==> src/rtl/cpu_types_pkg.sv <==
// cpu_types_pkg: shared types for the CPU / cache / bus codebase.
//   word_t      - 32-bit machine word used for addresses and data
//   bus_state_t - coherence bus controller FSM states
//   bus_op_t    - decoded bus transaction opcode
//   decode_op   - per-cache request decode (writeback outranks the rest)
package cpu_types_pkg;

    typedef logic [31:0] word_t;

    typedef enum logic [2:0] {
        IDLE, ARB, SNOOP, C2C, MEM_RD, MEM_WB, INV, DONE
    } bus_state_t;

    typedef enum logic [1:0] {
        WB, BUSRD, BUSRDX, BUSUPGR
    } bus_op_t;

    function automatic bus_op_t decode_op(input logic wen, input logic ren, input logic ccw);
        if (wen)      return WB;
        else if (ren) return ccw ? BUSRDX : BUSRD;
        else          return BUSUPGR;
    endfunction

endpackage

==> src/rtl/coherence_bus_ctrl_rr_arbiter.sv <==
// rr_arbiter: combinational round-robin arbiter.
//   req       in  N       request vector
//   last      in  log2(N) index granted last time
//   gnt_idx   out log2(N) winning index
//   gnt_valid out 1       at least one request present
// The scan starts one past 'last' and wraps; the first requester wins.
module rr_arbiter #(
    parameter int N = 2
) (
    input  logic [N-1:0]         req,
    input  logic [$clog2(N)-1:0] last,
    output logic [$clog2(N)-1:0] gnt_idx,
    output logic                 gnt_valid
);
    localparam int IW = $clog2(N);

    // Walk the scan order backwards so the nearest requester is written last.
    always_comb begin
        gnt_idx   = '0;
        gnt_valid = 1'b0;
        for (int k = N; k >= 1; k--) begin
            if (req[(int'(last) + k) % N]) begin
                gnt_idx   = IW'((int'(last) + k) % N);
                gnt_valid = 1'b1;
            end
        end
    end

endmodule

==> src/rtl/coherence_bus_ctrl.sv <==
// coherence_bus_ctrl: snooping MSI-style bus controller for NCPUS data caches
// sharing one memory port. One transaction in flight at a time.
//   CLK, nRST                         clock, async active-low reset
//   dREN/dWEN/ccwrite/cctrans [NCPUS] per-cache request / snoop-response strobes
//   daddr/dstore [NCPUS]              per-cache address and store data
//   dwait/ccwait/ccinv [NCPUS]        data wait, snoop hold, invalidate
//   dload/ccsnoopaddr [NCPUS]         returned data, snoop address
//   mem_ren/mem_wen/mem_addr/mem_store, mem_load/mem_wait  memory port
//   dbg_state                          current FSM state (observation only)
// Handshake: a cache presents a request and may hold or drop it; the granted
// cache sees dwait low for exactly one cycle (DONE) with dload valid. A memory
// access completes in the first cycle mem_wait is low.
module coherence_bus_ctrl
    import cpu_types_pkg::*;
#(
    parameter int NCPUS     = 2,
    parameter int SNOOP_TMO = 15
) (
    input  logic                    CLK,
    input  logic                    nRST,
    input  logic [NCPUS-1:0]        dREN,
    input  logic [NCPUS-1:0]        dWEN,
    input  logic [NCPUS-1:0]        ccwrite,
    input  logic [NCPUS-1:0]        cctrans,
    input  word_t [NCPUS-1:0]       daddr,
    input  word_t [NCPUS-1:0]       dstore,
    output logic [NCPUS-1:0]        dwait,
    output logic [NCPUS-1:0]        ccwait,
    output logic [NCPUS-1:0]        ccinv,
    output word_t [NCPUS-1:0]       dload,
    output word_t [NCPUS-1:0]       ccsnoopaddr,
    output logic                    mem_ren,
    output logic                    mem_wen,
    output word_t                   mem_addr,
    output word_t                   mem_store,
    input  word_t                   mem_load,
    input  logic                    mem_wait,
    output bus_state_t              dbg_state
);
    localparam int GW = $clog2(NCPUS);
    localparam int TW = $clog2(SNOOP_TMO + 1);

    bus_state_t    state_q, state_d;
    bus_op_t       op_q, op_d;
    logic [GW-1:0] gnt_q, gnt_d;
    logic [GW-1:0] last_q, last_d;
    word_t         data_q, data_d;
    logic [TW-1:0] tmo_q, tmo_d;

    logic [NCPUS-1:0] req_vec;
    logic [GW-1:0]    arb_idx;
    logic             arb_valid;
    logic             resp_any, dirty_any;
    logic [GW-1:0]    dirty_idx;

    assign req_vec   = dWEN | dREN | cctrans;
    assign dbg_state = state_q;

    rr_arbiter #(.N(NCPUS)) u_arb (
        .req       (req_vec),
        .last      (last_q),
        .gnt_idx   (arb_idx),
        .gnt_valid (arb_valid)
    );

    // Snoop responses from every cache except the granted one; the lowest
    // dirty responder is chosen as the supplier (reverse walk, last write wins).
    always_comb begin
        resp_any  = 1'b0;
        dirty_any = 1'b0;
        dirty_idx = '0;
        for (int j = NCPUS - 1; j >= 0; j--) begin
            if (j != int'(gnt_q) && cctrans[j]) begin
                resp_any = 1'b1;
                if (ccwrite[j]) begin
                    dirty_any = 1'b1;
                    dirty_idx = GW'(j);
                end
            end
        end
    end

    always_comb begin
        state_d     = state_q;
        op_d        = op_q;
        gnt_d       = gnt_q;
        last_d      = last_q;
        data_d      = data_q;
        tmo_d       = '0;
        dwait       = '1;
        ccwait      = '0;
        ccinv       = '0;
        dload       = '0;
        ccsnoopaddr = '0;
        mem_ren     = 1'b0;
        mem_wen     = 1'b0;
        mem_addr    = '0;
        mem_store   = '0;
        case (state_q)
            IDLE: if (|req_vec) state_d = ARB;
            ARB: begin
                if (arb_valid) begin
                    gnt_d   = arb_idx;
                    op_d    = decode_op(dWEN[arb_idx], dREN[arb_idx], ccwrite[arb_idx]);
                    data_d  = '0;
                    state_d = dWEN[arb_idx] ? MEM_WB : SNOOP;
                end else begin
                    state_d = IDLE;   // requester vanished before the grant
                end
            end
            SNOOP: begin
                for (int j = 0; j < NCPUS; j++) begin
                    if (j != int'(gnt_q)) begin
                        ccwait[j]      = 1'b1;
                        ccsnoopaddr[j] = daddr[gnt_q];
                    end
                end
                tmo_d = tmo_q + 1'b1;
                if (resp_any && dirty_any) begin
                    data_d  = dstore[dirty_idx];   // return data from the supplier
                    state_d = C2C;
                end else if (resp_any || tmo_q == TW'(SNOOP_TMO - 1)) begin
                    state_d = (op_q == BUSUPGR) ? INV : MEM_RD;
                end
            end
            C2C: begin
                // Supplier's dirty line is flushed back to memory as it is forwarded.
                mem_wen   = 1'b1;
                mem_addr  = daddr[gnt_q];
                mem_store = data_q;
                if (!mem_wait) state_d = (op_q == BUSRDX) ? INV : DONE;
            end
            MEM_RD: begin
                mem_ren  = 1'b1;
                mem_addr = daddr[gnt_q];
                if (!mem_wait) begin
                    data_d  = mem_load;
                    state_d = (op_q == BUSRDX) ? INV : DONE;
                end
            end
            MEM_WB: begin
                mem_wen   = 1'b1;
                mem_addr  = daddr[gnt_q];
                mem_store = dstore[gnt_q];
                if (!mem_wait) state_d = DONE;
            end
            INV: begin
                for (int j = 0; j < NCPUS; j++) begin
                    if (j != int'(gnt_q)) ccinv[j] = 1'b1;
                end
                state_d = DONE;
            end
            DONE: begin
                dwait[gnt_q] = 1'b0;
                dload[gnt_q] = data_q;
                last_d       = gnt_q;
                state_d      = IDLE;
            end
            default: state_d = IDLE;
        endcase
    end

    always_ff @(posedge CLK or negedge nRST) begin
        if (!nRST) begin
            state_q <= IDLE;
            op_q    <= WB;
            gnt_q   <= '0;
            last_q  <= GW'(NCPUS - 1);   // cache 0 wins the first arbitration
            data_q  <= '0;
            tmo_q   <= '0;
        end else begin
            state_q <= state_d;
            op_q    <= op_d;
            gnt_q   <= gnt_d;
            last_q  <= last_d;
            data_q  <= data_d;
            tmo_q   <= tmo_d;
        end
    end

endmodule
==> config.mk <==
export PLATFORM = asap7
export DESIGN_NAME = coherence_bus_ctrl
export DESIGN_NICKNAME = d
export VERILOG_FILES = /design/src/rtl/cpu_types_pkg.sv /design/src/rtl/coherence_bus_ctrl_rr_arbiter.sv /design/src/rtl/coherence_bus_ctrl.sv
export SDC_FILE = /design/constraint.sdc
export NUM_CORES = 1
export LEC_CHECK = 0
export ABC_AREA = 1
export CAP_MARGIN = 30
export CORE_ASPECT_RATIO = 1.5
export CORE_MARGIN = 2
export CORE_UTILIZATION = 59
export CORNER = WC
export CTS_CLUSTER_DIAMETER = 5
export CTS_CLUSTER_SIZE = 14
export DETAILED_ROUTE_END_ITERATION = 10
export DONT_BUFFER_PORTS = 1
export PLACE_DENSITY = 0.8
export SLEW_MARGIN = 10
export SYNTH_ARGS = -nofsm -noshare
export SYNTH_HDL_FRONTEND = slang
export SYNTH_HIERARCHICAL = 1
export SYNTH_MINIMUM_KEEP_SIZE = 0
export SYNTH_SLANG_ARGS = --single-unit
==> constraint.sdc <==
# times in ps, capacitances in fF
create_clock -name CLK -period 430 [get_ports CLK]
set_input_delay 86 -clock CLK [delete_from_list [all_inputs] [get_ports CLK]]
set_output_delay 86 -clock CLK [all_outputs]
set_load 5 [all_outputs]
# --- After elaboration in Yosys (flattened, before gate mapping) ---
# Index checks and enable logic that the tools add are counted.
# Widths: inputs -> output; s select.
op_classes:
  n_addsub: 3
  n_mul: 0
  div_mod_pow: 0
  n_lt_le_gt_ge: 6
  eq_ne: 17
  shifts: 0
  n_mux: 65
  bitwise: 7
  n_reduce_logical: 14
ops:
  columns: ["operator", "count"]
  rows:
  - ["$mux 32", 13]
  - ["$mux 64", 2]
  - ["$pmux 32 s3", 1]
  - ["$and 64x64->64", 1]
  - ["$pmux 32 s2", 1]
  - ["$demux 32 s1", 1]
  - ["$mux 1", 30]
  - ["$mux 3", 7]
  - ["$pmux 3 s7", 1]
  - ["$mux 2", 7]
  - ["$eq 3x3->1 const B", 4]
  - ["$ne 2x2->1 const B", 6]
  - ["$reduce_and 4->1", 2]
  - ["$eq 3x2->1 const B", 2]
  - ["$lt 1x2->1 const B", 3]
  - ["$lt 2x3->1 const B", 2]
  - ["$reduce_or 2->1", 3]
  - ["$add 4x1->4 const B", 1]
  - ["$eq 2x2->1 const B", 2]
  - ["$eq 4x4->1 const B", 1]
  - ["$logic_and 1x1->1", 4]
  - ["$mux 4", 1]
  - ["$or 2x2->2", 2]
  - ["$eq 3x1->1 const B", 1]
  - ["other kinds (12)", 14]
word_totals:
  regBits: 43
  latch_bits: 0
  ram_bits: 0
  rom_bits: 0
  in_bits: 171
  output_inout_bits: 203
  mem_count: 0

# --- Longest topological paths before layout ---
# Gate-level depths: netlist of the first run.
depth:
  depth_word: 12
  depth_mapped: 12
  ltp_nobuf: 11

# --- By module ---
# The synthesis of the first run kept the hierarchy.
by_module_without_submodules:
  columns: ["module", "n_inst", "cells_each", "area_per_inst_um2", "seq_area_each_um2"]
  rows:
  - ["coherence_bus_ctrl", 1, 796, 86.226, 16.300]
  - ["rr_arbiter", 1, 3, 0.262, 0.000]

# --- Least setup slack after synthesis of the first run ---
# Ideal clock, no wire load.
synth_path:
  path_kind: "register to output"
  start: "register state_q[1], in the netlist dbg_state[1]"
  end: "output mem_addr[18]"
  t_arrival_ps: 377.9
  required_time_ps: 344.0
  slack_ps: -33.9
  stages_incl_launch_ff: 9
  n_path_buf: 2
  cell_sequence: "DFFASRHQNx1 -> BUFx12f -> NOR2x2 -> NAND2x1 -> NAND2x1 -> INVx1 -> NAND2x1 -> BUFx3 -> OA21x2"
synth_between:
  elab_chain_cells: 3
  word_cells_on_any_way: 5
synth_lines:
  columns: ["element", "line_no", "rtl"]
  rows:
  - ["from (decl)", "coherence_bus_ctrl.sv:43", "bus_state_t state_q, state_d;"]
  - ["from (signal assigned)", "coherence_bus_ctrl.sv:172", "state_q <= state_d;"]
  - ["$eq 3x3->1 or $eq 3x2->1 (tied branches)", "coherence_bus_ctrl.sv:99", "case (state_q)"]
  - ["$reduce_or 3->1 (no line) *", null, null]
  - ["$mux 32 *", null, null]
  - ["to (decl)", "coherence_bus_ctrl.sv:34", "output word_t mem_addr,"]
# Mark *: on every way between the ends. The rest lies on a longest branch, timed or not.

# --- Worst setup path after layout of the first run ---
layout_path:
  start: "register state_q[0], in the netlist dbg_state[0]"
  end: "output mem_addr[20]"
# The elaborated chain is that of the path after synthesis.

==> flow_metrics.env, run 1 <==
export IMPL_status="complete, but fails checks"
export IMPL_violations="setup timing"
export IMPL_cp_required_ps=344
export IMPL_io_buffers=0
export IMPL_wl_per_cell_um=3.34
export IMPL_layout_drive_gt1_share_pct=54.1
export IMPL_drt_pass1_iterations=4
export IMPL_leakage_uw=1.81
export IMPL_tightestPinTransition_ps=129
export IMPL_h_tree_depth=2
export IMPL_period_minus_slack_ps=533
export IMPL_clock_path_buffers=2
export IMPL_area_delta_synth_final_pct=29.0
export IMPL_clkTransAtPathRegs_ps=41
export IMPL_fin_crit_sh_pct=124
export IMPL_hold_path_class="in2reg"
export IMPL_nNetsFinal=1072
export IMPL_crit_chain="BUFx3, NOR2x2, NAND2x2, NAND2x2, INVx2, NAND2x2, BUFx3, OA21x2"
export IMPL_min_from="mem_load[27]"
export IMPL_worst_clock_skew_ps=7.08
export IMPL_finalSetupViolations=236
export IMPL_io_pins=374
export IMPL_synth_cells=799
export IMPL_max_stage_delay_ps=108
export IMPL_grt_use_total_pct=14.1
export IMPL_crit_path_frequent_cell="NAND2x2"
export IMPL_final_core_util_pct=77.9
export IMPL_root_buffer="BUFx4"
export IMPL_layout_commonest_cell="AND2x4"
export IMPL_postRouteAntennaNets=0
export IMPL_use_m3_pct=28.5
export IMPL_r2r_slack_ps=-69
export IMPL_grt_pass1_wl_mm=4.61
export IMPL_final_cell_mix="AND2x4 (156), INVx1 (78), NAND2x1 (78)"
export IMPL_endpoint_kind="output pin"
export IMPL_place_gp_congestion=0.643
export IMPL_holdPathEnd="data_q[27]"
export IMPL_routed_wl_m4_um=645
export IMPL_ys_ff_latch=43
export IMPL_cp_start_kind="flip-flop"
export IMPL_max_cap_violations=0
export IMPL_fmax_mhz=1870
export IMPL_grt_busiest_layer="M3"
export IMPL_wl_m3_mm=1.62
export IMPL_rr_startpoint="dbg_state[1]"
export IMPL_synth_area_um2=86.5
export IMPL_use_m4_pct=11.7
export IMPL_rr_worst_depth=13
export IMPL_crit_fanout=6
export IMPL_relSlewSlack_pct=59.7
export IMPL_synth_cell_types=30
export IMPL_vias=8026
export IMPL_gr_usage_m2_pct=21.4
export IMPL_yosysWarnings=33
export IMPL_grt_overflow=0
export IMPL_ys_seq_area_share_pct=18.8
export IMPL_grt_pass1_vias=7440
export IMPL_fin_cells=1010
export IMPL_crit_arrival_ps=447
export IMPL_vias_per_cell=7.95
export IMPL_hold_viol=0
export IMPL_critPathSlowestCell="DFFASRHQNx1"
export IMPL_num_rows=54
export IMPL_syn_avg_cell_area_um2=0.108
export IMPL_place_ws_ps=-5.02
export IMPL_drv_slew=0
export IMPL_max_vdd_ir_drop_mv=4.58
export IMPL_diodes=0
export IMPL_core_area_um2=143
export IMPL_cts_sinks=43
export IMPL_reg2reg_to="data_q[24]"
export IMPL_place_inst=936
export IMPL_async_reset_ff_share_pct=100
export IMPL_synth_main_ff_cell="DFFASRHQNx1"
export IMPL_clk_latency_ps=84
export IMPL_drtIter0Drc=118
export IMPL_routed_wl_mm=3.38
export IMPL_drc=0
export IMPL_dieArea_um2=261
export IMPL_hpwl_mm=2.41
export IMPL_finalWorstSetupSlack_ps=-103
export IMPL_powerDensity_nw_per_um2=13500
export IMPL_wirelength_m2_um=814
export IMPL_die_w_um=13.9
export IMPL_grt_max_degree=44
export IMPL_crit_type="reg2out"
export IMPL_start_util_pct=60.4
export IMPL_cts_tree="built"
export IMPL_fp_dieH_um=18.8
export IMPL_grt_setup_unrepaired="yes"
export IMPL_cts_buffers=5
export IMPL_whs_path_depth=2
## per-layer routing
layer / part of all wire (%) / vias to the layer above
M3: 48 / 886
M4: 19 / 233
M6: 0.21 / 12
M2: 24 / 4182
M5: 8.5 / 12
M7: 0.12 / -
M1: - / 2701
## synthesized netlist by cell type (2+ instances only)
master	number	area, um2
AOI21x1	4	0.467
NOR2x1	20	1.75
OAI21x1	73	8.51
OAI22x1	3	0.437
AO32x1	32	3.73
AO21x1	31	2.71
NOR2x2	3	0.437
NAND3x2	3	0.875
BUFx12f	8	2.10
OR2x2	34	2.97
NOR3x1	2	0.321
BUFx3	6	0.525
BUFx6f	2	0.292
BUFx2	80	5.83
DFFASRHQNx1	43	16.3
AND3x1	6	0.525
INVx1	82	3.59
NAND2x2	3	0.437
INVx2	3	0.175
AOI22x1	32	4.67
NAND2x1	83	7.26
AND2x2	195	17.1
OA21x2	39	3.98
NAND3x1	6	0.962
## worst max-delay path, delay by kind of cell (launching register included)
kind	cells	cell delay, ps
buffers and inverters	3	101
and+or+nand+nor	4	97
AOI/OAI and AO/OA	1	54
DFF	1	108
## timing repair
item,CTS,global route
hold buffers,11,12
hold endpoints to repair,53,12
setup endpoints to repair,201,233
pin swaps,25,59
gates cloned,16,3
setup buffers,10,17
## cells by family (layout without fill, tap and decap cells)
| group | count (synthesis) | in the layout | synth area share, % |
|---|---|---|---|
| and+or+nand+nor | 356 | 356 | 37.8 |
| AOI/OAI and AO/OA | 214 | 214 | 28.3 |
| buffers and inverters | 185 | 246 | 15.0 |
| DFF | 43 | 43 | 18.8 |
| other | 1 | 43 | 0.0506 |
## metrics by stage
stage / area (um2) / setup TNS (ps) / hold WS, ps / power [uW]
after floorplan: 90.8 / -352 / 43.2 / 1130
after global placement: 92.8 / 0 / 54.0 / 1180
after detailed placement: 92.8 / -153 / 55.6 / 1190
after CTS: 108 / -15623 / 0.181 / 1410
after global routing: 112 / -21441 / 0.179 / 1550
final: 112 / -18846 / 2.54 / 1510
## state kept, by name (all words and copies together) (netlist names)
register	flops
data_q	32
dbg_state	3
gnt_q	1
last_q	1
op_q	2
tmo_q	4
## cell type report
| cell class | instances | area, um2 |
|---|---|---|
| Tap cell | 108 | 3.15 |
| Tie cell | 43 | 1.88 |
| Fill cell | 611 | 31.7 |
| Timing Repair Buffer | 149 | 17.6 |
| Clock inverter | 2 | 0.146 |
| Clock buffer | 6 | 0.583 |
| Inverter | 89 | 4.40 |
| Sequential cell | 43 | 16.3 |
| Multi-Input combinational cell | 570 | 67.5 |
## worst max path at each step
stage | from | end | slack, ps | cells after the start
after floorplan | dbg_state[2] | mem_addr[10] | -7 | 8
after global placement | dbg_state[1] | dload[30] | 2 | 6
after detailed placement | dbg_state[1] | mem_addr[1] | -5 | 8
after CTS | dbg_state[0] | mem_addr[20] | -97 | 8
after global routing | dbg_state[0] | mem_addr[20] | -116 | 8
final | dbg_state[0] | mem_addr[20] | -103 | 8
## power by group
part           switching (uW)  internal (uW)
registers                15.8            146
logic                     768            524
clock network            31.4           19.8
(Power assumes the default switching activity.)
==> inputs of run 2 (changes only) <==
--- a/config.mk
+++ b/config.mk
@@ -19,6 +19,4 @@
 export SLEW_MARGIN = 10
 export SYNTH_ARGS = -nofsm -noshare
 export SYNTH_HDL_FRONTEND = slang
-export SYNTH_HIERARCHICAL = 1
-export SYNTH_MINIMUM_KEEP_SIZE = 0
 export SYNTH_SLANG_ARGS = --single-unit
==> flow_metrics.env, run 2 <==
export IMPL_clkTransAtPathRegs_ps=38
export IMPL_swShare_pct=51.5
export IMPL_n_fill_cell=605
export IMPL_fin_cells=1023
export IMPL_clock_power_share_pct=4.1
export IMPL_area_delta_synth_final_pct=35.0
export IMPL_final_core_util_pct=81.0
export IMPL_min_from="mem_load[20]"
export IMPL_drt_pass1_iterations=4
export IMPL_synth_top_area_share_pct=20.0
export IMPL_grt_overflow=0
export IMPL_holdPathEnd="data_q[20]"
export IMPL_fin_hold_ws_ps=0.833
export IMPL_synth_main_ff_cell="DFFASRHQNx1"
export IMPL_relSlewSlack_pct=62.8
export IMPL_status="complete, but fails checks"
export IMPL_place_inst=922
export IMPL_endpoint_kind="output pin"
export IMPL_grt_pass1_wl_mm=4.42
export IMPL_cp_required_ps=344
export IMPL_violations="setup timing"
export IMPL_place_ws_ps=-17.8
export IMPL_dieArea_um2=259
export IMPL_drv_slew=0
export IMPL_clk_latency_ps=83
export IMPL_layout_drive_gt1_share_pct=53.9
export IMPL_root_buffer="BUFx4"
export IMPL_reg2reg_to="data_q[24]"
export IMPL_layout_area_seq_um2=16.3
export IMPL_powerDensity_nw_per_um2=12800
export IMPL_leakage_uw=1.91
export IMPL_yosys_top_cells_area="AND2x2 (20%), DFFASRHQNx1 (19%), OAI21x1 (10%), NAND2x1 (8.9%), BUFx2 (6.9%)"
export IMPL_cts_tree="built"
export IMPL_start_util_pct=60.0
export IMPL_tightestPinTransition_ps=119
export IMPL_fin_crit_sh_pct=124
export IMPL_drc=0
export IMPL_vias_per_cell=7.85
export IMPL_regMostFlops="data_q"
export IMPL_num_rows=54
export IMPL_cts_sinks=43
export IMPL_max_cap_violations=0
export IMPL_grt_setup_unrepaired="yes"
export IMPL_die_w_um=13.8
export IMPL_h_tree_depth=2
export IMPL_final_cell_mix="AND2x4 (159), NAND2x1 (84), INVx1 (75)"
export IMPL_hpwl_mm=2.29
export IMPL_routed_wl_mm=3.27
export IMPL_hold_path_class="in2reg"
export IMPL_fp_dieH_um=18.7
export IMPL_finalWorstSetupSlack_ps=-104
export IMPL_finalSetupViolations=238
export IMPL_wl_per_cell_um=3.19
export IMPL_ys_ff_latch=43
export IMPL_r2r_slack_ps=-77
export IMPL_synth_top_area_cell="AND2x2"
export IMPL_postRouteAntennaNets=0
export IMPL_grt_use_total_pct=13.5
export IMPL_vias=8032
export IMPL_largest_reg_flops=32
export IMPL_crit_type="reg2out"
export IMPL_crit_fanout=10
export IMPL_whs_path_depth=2
export IMPL_period_minus_slack_ps=534
export IMPL_async_reset_ff_share_pct=100
export IMPL_rr_worst_depth=13
export IMPL_crit_arrival_ps=448
export IMPL_grt_pass1_vias=7183
export IMPL_hold_viol=0
export IMPL_nNetsFinal=1085
export IMPL_multi_input_area_um2=68.2
export IMPL_max_vdd_ir_drop_mv=8.21
export IMPL_comb_power_share_pct=87.8
export IMPL_ys_seq_area_share_pct=19.1
export IMPL_clock_path_buffers=2
export IMPL_io_buffers=0
export IMPL_synth_cell_types=28
export IMPL_worst_clock_skew_ps=5.44
export IMPL_io_pins=374
export IMPL_synth_common_cells="AND2x2 (195), NAND2x1 (87), BUFx2 (81), INVx1 (81), OAI21x1 (74)"
export IMPL_place_gp_congestion=0.596
export IMPL_grt_max_degree=44
export IMPL_intPower_uw=713
export IMPL_yosysWarnings=1
export IMPL_p_switching_uw=759
export IMPL_syn_avg_cell_area_um2=0.106
export IMPL_synth_most_common_cell="AND2x2"
export IMPL_fmax_mhz=1870
export IMPL_layout_commonest_cell="AND2x4"
export IMPL_core_area_um2=143
export IMPL_diodes=0
export IMPL_synth_area_um2=85.5
export IMPL_cp_start_kind="flip-flop"
export IMPL_p_total_uw=1470
export IMPL_cts_buffers=5
export IMPL_drtIter0Drc=163
export IMPL_synth_cells=803
export IMPL_rr_startpoint="dbg_state[1]"
export IMPL_seq_power_share_pct=8.1
[run 2: cell count changes after synthesis, moves of 2 or more]
cell	change
NAND3x2	-3
NOR2x1	+3
NAND2x1	+4
NOR2x2	-2
AO21x1	+2
BUFx12f	-4
AOI21x1	+8
NAND3x1	-2
AND3x1	-2
INVx5	+2
OAI22x1	-2
[run 2: cells by family after synthesis]
| kind of cell | after synthesis | synth area share (%) |
|---|---|---|
| flip-flops | 43 | 19.1 |
| AO/OA/AOI/OAI | 223 | 29.8 |
| other | 1 | 0.0512 |
| AND/OR/NAND/NOR | 356 | 37.4 |
| buffers and inverters | 180 | 13.7 |
[run 2: area by class of cell]
cell class                 count  share of cell area [%]
inverter                      87                    3.77
tap                          108                    2.73
timing repair buffer         155                    17.8
multi-input combinational    579                    59.1
tie                           43                    1.63
clock buffer                   8                   0.809
sequential                    43                    14.1
[run 2: critical path, stage by stage (launching register included)]
cell	delay (ps)
DFFASRHQNx1	96
BUFx3	38
BUFx6f	27
INVx5	10
NAND2x2	20
NOR2x2	22
BUFx2	39
BUFx6f	35
AO32x2	73
[run 2: worst max-delay path by stage]
stage                               end  depth (start not counted)    startpoint
after detailed placement   mem_addr[13]                          8  dbg_state[0]
final                     mem_store[16]                          8  dbg_state[0]
after floorplan           mem_store[10]                          6  dbg_state[0]
after global routing       mem_addr[13]                          9  dbg_state[0]
after CTS                 mem_store[16]                          8  dbg_state[0]
after global placement     mem_addr[13]                          8  dbg_state[0]
[run 2: what timing repair did]
action	4_1_cts	5_1_grt
setup buffers	22	21
hold buffers	5	21
endpoints found under the setup margin	221	238
pin swaps	17	14
cloned	20	8
endpoints found under the hold margin	47	23
[run 2: through the flow]
step	TNS (ps)	cell area [um2]
2_1_floorplan	-5103	92.5
3_3_place_gp	-80.3	93.3
3_5_place_dp	-399	93.3
4_1_cts	-16212	108
5_1_grt	-23143	115
6_report	-20070	115
[run 2: per-layer routing]
metal	wire length (um)	part of all wire [%]	up-vias	GRT usage, %
M1	-	-	2736	-
M2	899	28	4211	23.0
M3	1530	47	888	27.7
M4	573	18	195	9.51
M5	263	8.1	2	6.24
M6	0	0	0	0
M7	0	0	-	0
[run 2: power by group through the flow]
stage          clock network, uW  registers, uW  logic (uW)
6_report                    60.1            119        1290
4_1_cts                     60.0            119        1140
3_3_place_gp                   0            122         962
3_5_place_dp                   0            123         976
2_1_floorplan                  0            125         917
5_1_grt                     62.6            120        1330
